--- src/rtl/shift_pkg.sv ---
// Shared encodings for the iterative shift unit: operation codes and FSM states.
package shift_pkg;

    localparam logic [1:0] OP_SLL = 2'b00;
    localparam logic [1:0] OP_SRL = 2'b01;
    localparam logic [1:0] OP_SRA = 2'b10;
    localparam logic [1:0] OP_ROR = 2'b11;

    localparam logic [1:0] IDLE  = 2'd0;
    localparam logic [1:0] SHIFT = 2'd1;
    localparam logic [1:0] DONE  = 2'd2;

endpackage

--- src/rtl/iterative_shift_unit_if.sv ---
// Request/response handshake bundle between the core and the iterative shift unit.
interface iterative_shift_unit_if #(
    parameter int unsigned XLEN    = 32,
    parameter int unsigned SHAMT_W = $clog2(XLEN)
);

    logic               in_valid;
    logic               in_ready;
    logic [1:0]         op;
    logic [XLEN-1:0]    operand;
    logic [SHAMT_W-1:0] shamt;
    logic               out_valid;
    logic               out_ready;
    logic [XLEN-1:0]    result;
    logic               busy;

    modport master (
        output in_valid, op, operand, shamt, out_ready,
        input  in_ready, out_valid, result, busy
    );

    modport slave (
        input  in_valid, op, operand, shamt, out_ready,
        output in_ready, out_valid, result, busy
    );

endinterface

--- src/rtl/shift_step.sv ---
// Combinational single step: shifts data by 0..STEP bits for the given op.
// Rotate is only built when SHIFT_ROTATE_EN is defined; otherwise op 11 acts as SRL.
module shift_step
    import shift_pkg::*;
#(
    parameter  int unsigned XLEN  = 32,
    parameter  int unsigned STEP  = 4,
    localparam int unsigned AMT_W = $clog2(STEP + 1)
) (
    input  logic [XLEN-1:0]  data,
    input  logic [1:0]       op,
    input  logic [AMT_W-1:0] amt,
    output logic [XLEN-1:0]  result
);

    always_comb begin
        result = data;
        case (op)
            OP_SLL: result = data << amt;
            // The work register keeps the original sign bit, so every step refills with it.
            OP_SRA: result = $unsigned($signed(data) >>> amt);
`ifdef SHIFT_ROTATE_EN
            OP_ROR: result = (data >> amt) | (data << (XLEN - 32'(amt)));
`endif
            default: result = data >> amt;
        endcase
    end

endmodule

--- src/rtl/iterative_shift_unit.sv ---
// Multi-cycle SLL/SRL/SRA unit shifting at most STEP bits per cycle behind a valid/ready bus.
// Define SHIFT_ROTATE_EN to add rotate-right on op 11.
module iterative_shift_unit
    import shift_pkg::*;
#(
    parameter int unsigned XLEN = 32,
    parameter int unsigned STEP = 4
) (
    input  logic                  clk,
    input  logic                  reset,
    iterative_shift_unit_if.slave bus
);

    localparam int unsigned SHAMT_W = $clog2(XLEN);
    localparam int unsigned AMT_W   = $clog2(STEP + 1);

    logic [1:0]         state_q, state_d;
    logic [1:0]         op_q, op_d;
    logic [XLEN-1:0]    work_q, work_d;
    logic [SHAMT_W-1:0] rem_q, rem_d;
    logic [AMT_W-1:0]   step_amt;
    logic [XLEN-1:0]    step_out;

    always_comb begin
        if (32'(rem_q) < STEP) begin
            step_amt = AMT_W'(rem_q);
        end else begin
            step_amt = AMT_W'(STEP);
        end
    end

    shift_step #(
        .XLEN (XLEN),
        .STEP (STEP)
    ) u_step (
        .data   (work_q),
        .op     (op_q),
        .amt    (step_amt),
        .result (step_out)
    );

    always_comb begin
        state_d = state_q;
        op_d    = op_q;
        work_d  = work_q;
        rem_d   = rem_q;
        case (state_q)
            IDLE: begin
                if (bus.in_valid) begin
                    op_d    = bus.op;
                    work_d  = bus.operand;
                    rem_d   = bus.shamt;
                    state_d = (bus.shamt != '0) ? SHIFT : DONE;
                end
            end
            SHIFT: begin
                work_d = step_out;
                rem_d  = rem_q - SHAMT_W'(step_amt);
                if (rem_q == SHAMT_W'(step_amt)) begin
                    state_d = DONE;
                end
            end
            DONE: begin
                if (bus.out_ready) begin
                    state_d = IDLE;
                end
            end
            default: state_d = IDLE;
        endcase
    end

    always_ff @(posedge clk or posedge reset) begin
        if (reset) begin
            state_q <= IDLE;
            op_q    <= OP_SLL;
            work_q  <= '0;
            rem_q   <= '0;
        end else begin
            state_q <= state_d;
            op_q    <= op_d;
            work_q  <= work_d;
            rem_q   <= rem_d;
        end
    end

    // in_ready looks at reset directly so the core never sees a ready unit during reset.
    assign bus.in_ready  = (state_q == IDLE) && !reset;
    assign bus.out_valid = (state_q == DONE);
    assign bus.busy      = (state_q == SHIFT) || (state_q == DONE);
    assign bus.result    = work_q;

endmodule

--- src/flat_wrapper.sv ---
// flat-port wrapper written by rule: the top's interface ports become plain ports
module iterative_shift_unit_flat import shift_pkg::*;
#(
    parameter int unsigned XLEN = 32,
    parameter int unsigned STEP = 4
)
  (clk, reset, bus_in_valid, bus_op, bus_operand, bus_shamt, bus_out_ready, bus_in_ready, bus_out_valid, bus_result, bus_busy);
  iterative_shift_unit_if #(.XLEN(XLEN)) bus_i ();
  input  logic clk;
  input  logic reset;
  input wire logic [$bits(bus_i.in_valid)-1:0] bus_in_valid;
  input wire logic [$bits(bus_i.op)-1:0] bus_op;
  input wire logic [$bits(bus_i.operand)-1:0] bus_operand;
  input wire logic [$bits(bus_i.shamt)-1:0] bus_shamt;
  input wire logic [$bits(bus_i.out_ready)-1:0] bus_out_ready;
  output wire logic [$bits(bus_i.in_ready)-1:0] bus_in_ready;
  output wire logic [$bits(bus_i.out_valid)-1:0] bus_out_valid;
  output wire logic [$bits(bus_i.result)-1:0] bus_result;
  output wire logic [$bits(bus_i.busy)-1:0] bus_busy;
  assign bus_i.in_valid = bus_in_valid;
  assign bus_i.op = bus_op;
  assign bus_i.operand = bus_operand;
  assign bus_i.shamt = bus_shamt;
  assign bus_i.out_ready = bus_out_ready;
  assign bus_in_ready = bus_i.in_ready;
  assign bus_out_valid = bus_i.out_valid;
  assign bus_result = bus_i.result;
  assign bus_busy = bus_i.busy;
  iterative_shift_unit #(.XLEN(XLEN), .STEP(STEP)) u_core (.clk(clk), .reset(reset), .bus(bus_i));
endmodule
--- config.mk ---
export PLATFORM = ihp-sg13g2
export DESIGN_NAME = iterative_shift_unit_flat
export DESIGN_NICKNAME = d
export VERILOG_FILES = /design/src/rtl/shift_pkg.sv /design/src/rtl/iterative_shift_unit_if.sv /design/src/rtl/shift_step.sv /design/src/rtl/iterative_shift_unit.sv /design/src/flat_wrapper.sv
export SDC_FILE = /design/constraint.sdc
export NUM_CORES = 1
export LEC_CHECK = 0
export BUFFER_PORTS_ARGS = -buffer_cell sg13g2_buf_2
export CELL_PAD_IN_SITES_DETAIL_PLACEMENT = 0
export CELL_PAD_IN_SITES_GLOBAL_PLACEMENT = 1
export CORE_MARGIN = 24
export CORE_UTILIZATION = 50
export DETAILED_ROUTE_END_ITERATION = 6
export GPL_ROUTABILITY_DRIVEN = 0
export GPL_TIMING_DRIVEN = 0
export PLACE_DENSITY = 0.94
export SETUP_SLACK_MARGIN = 0.05
export SLEW_MARGIN = 0
export SYNTH_ARGS = -nofsm -noshare
export SYNTH_HDL_FRONTEND = slang
export SYNTH_HIERARCHICAL = 1
export SYNTH_SLANG_ARGS = --single-unit
--- constraint.sdc ---
create_clock -name clk -period 5.3 [get_ports clk]
set_clock_uncertainty 0.15 [all_clocks]
set_input_delay 1.06 -clock clk [delete_from_list [all_inputs] [get_ports clk]]
set_output_delay 1.06 -clock clk [all_outputs]
set_load 0.05 [all_outputs]
* Yosys cells after proc, flatten, opt, wreduce, memory -nomap -nowiden
Cells that the tools add are included.
** Storage, ports and cells
- Output and inout port bits :: 35
- Flip-flop bits (word level) :: 41
- Bits of input ports :: 43
- Word-level logic and storage cells :: 37
** Cells by class
- Multiplexer cells :: 11
- $lt $le $gt $ge :: 1
- Shifts and indexed selects :: 3
- Equality and inequality tests :: 7
- $add $sub $neg :: 1
- Reduce and logical (&&, ||, !) cells :: 10
** Operators with widths (count)
- $pmux W32 S2 :: 2
- $mux W32 :: 1
- $shl A32 B3 Y32 :: 1
- $shr A32 B3 Y32 :: 1
- $sshr A32 B3 Y32 :: 1
- $pmux W5 S2 :: 1
- $mux W2 :: 4
- $pmux W2 S3 :: 1
- $eq A5 B3 Y1 :: 1
- $lt A5 B3 Y1 const B :: 1
- $mux W5 :: 1
- $reduce_bool A5 Y1 :: 1
- $sub A5 B3 Y5 :: 1
- $eq A2 B2 Y1 const B :: 2
- $logic_not A2 Y1 :: 2
- $ne A2 B2 Y1 const B :: 2
- $reduce_and A2 Y1 :: 2
- $mux W3 :: 1
- $reduce_and A3 Y1 :: 1
- $eq A2 B1 Y1 const B :: 1
- $ne A2 B1 Y1 const B :: 1
- $reduce_bool A2 Y1 :: 1
- $logic_and A1 B1 Y1 :: 1
- $logic_not A1 Y1 :: 1
- $logic_or A1 B1 Y1 :: 1

* Depth between registers and ports, before layout
- Depth in word-level cells :: 5
- Mapped depth :: 12
- Depth with buffers taken out :: 9

* Cells and area by module
Netlist, hierarchy kept.
** By module, submodules not included
- shift_step :: area an instance 4728.1 µm², sequential area each 0.0 µm², instances 1, cells an instance 293
- iterative_shift_unit :: area an instance 3928.0 µm², sequential area each 2008.5 µm², instances 1, cells an instance 236

* Worst setup path after synthesis
OpenSTA, ideal clock, no wires.
- Path kind :: in2out
- From :: input port reset
- To :: output port bus_in_ready
- Slack :: 2549 ps
- Path buffers :: 0
- Cell stages on the path :: 1
- Data required time :: 4090 ps
- Data arrival time :: 1541 ps
- Path through :: nor3_1
** Between the ends
- Word-level cells in the longest chain between the ends :: 2
** Ends and longest elaborated chain
- start: declaration :: line flat_wrapper.sv:10 : input logic reset;
- $logic_not A1 Y1 (no line)
- $logic_and A1 B1 Y1 :: line iterative_shift_unit.sv:87 : assign bus.in_ready = (state_q == IDLE) && !reset;
- end: declaration :: line flat_wrapper.sv:16 : output wire logic [$bits(bus_i.in_ready)-1:0] bus_in_ready;
No other way between the ends.

* Worst setup path in the final report
- From :: register u_core.state_q[0]
- To :: output port bus_busy
** Between the ends
- Word-level cells in the longest chain between the ends :: 2
- Elaborated cells between the ends (all ways) :: 3
- Those cells by class :: eq/ne: 2; reduce/logical: 1
** Ends and longest elaborated chain
- start: declaration :: line iterative_shift_unit.sv:17 : logic [1:0] state_q, state_d;
- start signal: assignment :: line iterative_shift_unit.sv:79 : state_q <= state_d;
- $eq A2 B1 Y1 or $eq A2 B2 Y1 (tied branches) :: line iterative_shift_unit.sv:89 : assign bus.busy = (state_q == SHIFT) || (state_q == DONE);
- $logic_or A1 B1 Y1 * :: line iterative_shift_unit.sv:89
- end: declaration :: line flat_wrapper.sv:19 : output wire logic [$bits(bus_i.busy)-1:0] bus_busy;
Mark *: on every way between the ends. The rest lies on a longest branch, timed or not.

==> flow_metrics.env <==
export IMPL_dp_cells=657
export IMPL_p_int_mw=1.771
export IMPL_placed_area_mm2=0.009725
export IMPL_power_per_cell_area_mw_per_mm2=321.0
export IMPL_yosys_most_used_dff="dfrbpq_1"
export IMPL_postCtsResizedCells=0
export IMPL_worstMarginPinSlew_ns=0.4255
export IMPL_power_mw=3.176
export IMPL_ys_warn_count=5
export IMPL_clock_path_buffers=2
export IMPL_hold_violations=0
export IMPL_multi_input_area_mm2=0.005458
export IMPL_io_pins=78
export IMPL_cts_setup_buffers=0
export IMPL_cp_slowest_cell="dfrbpq_1"
export IMPL_start_util_pct=51.21
export IMPL_p_comb_share_pct=72.9
export IMPL_synthesis_area_mm2=0.008657
export IMPL_io_buffers=77
export IMPL_fin_area_mm2=0.009894
export IMPL_fin_crit_sh_pct=52.01
export IMPL_grt_max_degree=9
export IMPL_synth_nets=572
export IMPL_critPathMostFrequentCell="buf_1"
export IMPL_synth_seq_area_share_pct=23.20
export IMPL_drv_fanout=0
export IMPL_p_seq_share_pct=22.2
export IMPL_grt_total_usage_pct=9.526
export IMPL_gr_total_overflow=0
export IMPL_grt_pass1_wl_mm=34.19
export IMPL_cts_inserted_buffers=9
export IMPL_status="finished clean"
export IMPL_cts_root_buf="buf_4"
export IMPL_rsz0062_at_grt="no"
export IMPL_worstPathArrival_ns=1.55
export IMPL_cap_violations=0
export IMPL_fin_cells=673
export IMPL_pre_cts_ws_ns=2.585
export IMPL_switchingPower_mw=1.405
export IMPL_wirelength_mm=22.80
export IMPL_cts_sinks=41
export IMPL_syn_inst=529
export IMPL_n_antenna_cell=0
export IMPL_finalWorstSetupSlack_ns=2.543
export IMPL_drv_slew=0
export IMPL_clock_latency_ns=0.26
export IMPL_ys_ff_latch=41
export IMPL_drive_gt1_share_pct=19.76
export IMPL_critPathMaxStageDelay_ns=0.24
export IMPL_leakage_nw=506.7
export IMPL_cts_hold_buf=0
export IMPL_path_clk_slew_ns=0.05
export IMPL_fillCellCount=922
export IMPL_worstPathCellList="nor2b_2 -> buf_8 -> buf_1 -> buf_16 -> buf_1 -> or2_1 -> buf_2"
export IMPL_grt_antenna_before_repair=0
export IMPL_hp_class="reg -> reg"
export IMPL_crit_required_ns=4.09
export IMPL_clockPowerShare_pct=4.9
export IMPL_ant_nets=0
export IMPL_setup_violations=0
export IMPL_chipWidth_um=179.6
export IMPL_swShare_pct=44.22
export IMPL_place_detailed_hpwl_mm=18.47
export IMPL_slew_headroom_pct=83.03
export IMPL_dieArea_mm2=0.03225
export IMPL_fmax_ghz=0.3628
export IMPL_period_needed_ns=2.757
export IMPL_grt_pass1_vias=4715
export IMPL_crit_path_end_kind="primary output"
export IMPL_nNetsFinal=711
export IMPL_wire_per_inst_um=33.87
export IMPL_die_h_um=179.6
export IMPL_tritoncts="built"
export IMPL_vias=4835
export IMPL_fin_util_pct=58.53
export IMPL_seqCellArea_mm2=0.002009
export IMPL_dr_pass1_iters=5
export IMPL_rows=34
export IMPL_avgSynthCellArea_um2=16.36
export IMPL_coreArea_mm2=0.01690
export IMPL_fin_setup_tns_ns=0
export IMPL_cp_start_kind="register"
export IMPL_crit_fanout=8
export IMPL_via_per_inst=7.184
export IMPL_holdWs_ns=0.1482
export IMPL_areaGrowthSynthToFinish_pct=14.29
export IMPL_drc=0
export IMPL_critical_path_class="reg -> out"
export IMPL_tap_cells=0
export IMPL_dr_first_iter_drc_count=488
export IMPL_htree_num_levels=3
export IMPL_irDropWorstVdd_uv=3845
export IMPL_ys_types=27
==> state kept, by name, summed over array words and instances, names as in the netlist <==
register           cells
u_core/bus.result     32
u_core/op_q            2
u_core/rem_q           5
u_core/state_q         2
==> cell type report <==
| class | instances | share of cell area [%] |
|---|---|---|
| Multi-Input combinational cell | 400 | 55.16 |
| Sequential cell | 41 | 20.30 |
| Buffer | 78 | 11.46 |
| Timing Repair Buffer | 128 | 10.80 |
| Clock buffer | 9 | 1.320 |
| Inverter | 10 | 0.5685 |
| Clock inverter | 7 | 0.3851 |
==> Yosys cell counts, types with 2 or more instances <==
master	n	share of area [%]
nand2b_1	26	2.7
a21oi_1	39	4.1
buf_2	15	1.6
nand3_1	22	2.3
buf_8	16	4.4
o21ai_1	84	8.8
nor2b_1	8	0.84
a22oi_1	10	1.3
inv_1	9	0.57
and2_1	39	4.1
and3_1	2	0.29
dfrbpq_1	41	23
mux2_1	16	3.4
buf_16	6	3.1
nor3_1	4	0.42
nor2_1	8	0.67
a21o_1	4	0.59
or2_1	19	2.0
buf_4	7	1.2
nor4_1	2	0.25
mux4_1	60	26
nand2_1	54	4.5
buf_1	34	2.9
==> layout by cell type (no fill, tap or decap) <==
| master | count |
|---|---|
| nor2b_2 | 1 |
| nand3_1 | 22 |
| inv_1 | 16 |
| a22oi_1 | 10 |
| and3_1 | 2 |
| a21oi_1 | 39 |
| mux2_1 | 16 |
| buf_1 | 85 |
| buf_8 | 16 |
| and2_1 | 39 |
| nor4_1 | 2 |
| buf_16 | 6 |
| a21o_1 | 4 |
| buf_4 | 16 |
| buf_2 | 92 |
| nor2_1 | 8 |
| nand2_2 | 1 |
| or2_1 | 19 |
| nor3_1 | 4 |
| a221oi_1 | 1 |
| mux4_1 | 60 |
| inv_2 | 1 |
| nand2_1 | 54 |
| o21ai_1 | 84 |
| dfrbpq_1 | 41 |
| nand2b_1 | 26 |
| nor2b_1 | 8 |
==> cell families (layout without fill, tap and decap cells) <==
logic type	count (synthesis)	count (layout)	share of synthesized area [%]
mux	76	76	29.76
flops	41	41	23.20
simple gates	186	186	18.38
compound gates	138	138	14.90
buf+inv	88	232	13.75
==> power groups by stage <==
stage / Sequential [mW] / Combinational, mW / Clock (mW)
after global placement: 0.708 / 2.14 / 0
after floorplan: 0.872 / 1.54 / 0
after global routing: 0.720 / 2.47 / 0.173
final: 0.705 / 2.32 / 0.156
after CTS: 0.706 / 2.28 / 0.159
after detailed placement: 0.712 / 2.27 / 0
==> critical path, delay by kind of cell (launching register included) <==
family | cells | cell delay [ns]
buf+inv | 5 | 0.78
simple gates | 2 | 0.28
flops | 1 | 0.24
==> worst paths after layout <==
path                                      start                     to  slack, ns  cells after the start
max in group asynchronous                 reset   u_core/bus.result[9]       3.41                      5
hold reg to reg            u_core/bus.result[5]   u_core/bus.result[5]       0.15                      2
hold / removal             u_core/bus.result[5]   u_core/bus.result[5]       0.15                      2
setup / recovery              u_core/state_q[0]               bus_busy       2.54                      7
min in group asynchronous                 reset   u_core/bus.result[0]       1.08                      3
setup reg to reg                u_core/rem_q[3]  u_core/bus.result[10]       2.56                     13
==> per-layer routing <==
layer	routed length, um	GRT usage, %	part of all wire (%)
Metal2	10440	22.74	46
Metal3	10570	15.64	46
Metal5	30	0	0.13
Metal4	1761	0.5837	7.7
(Power assumes the default switching activity.)
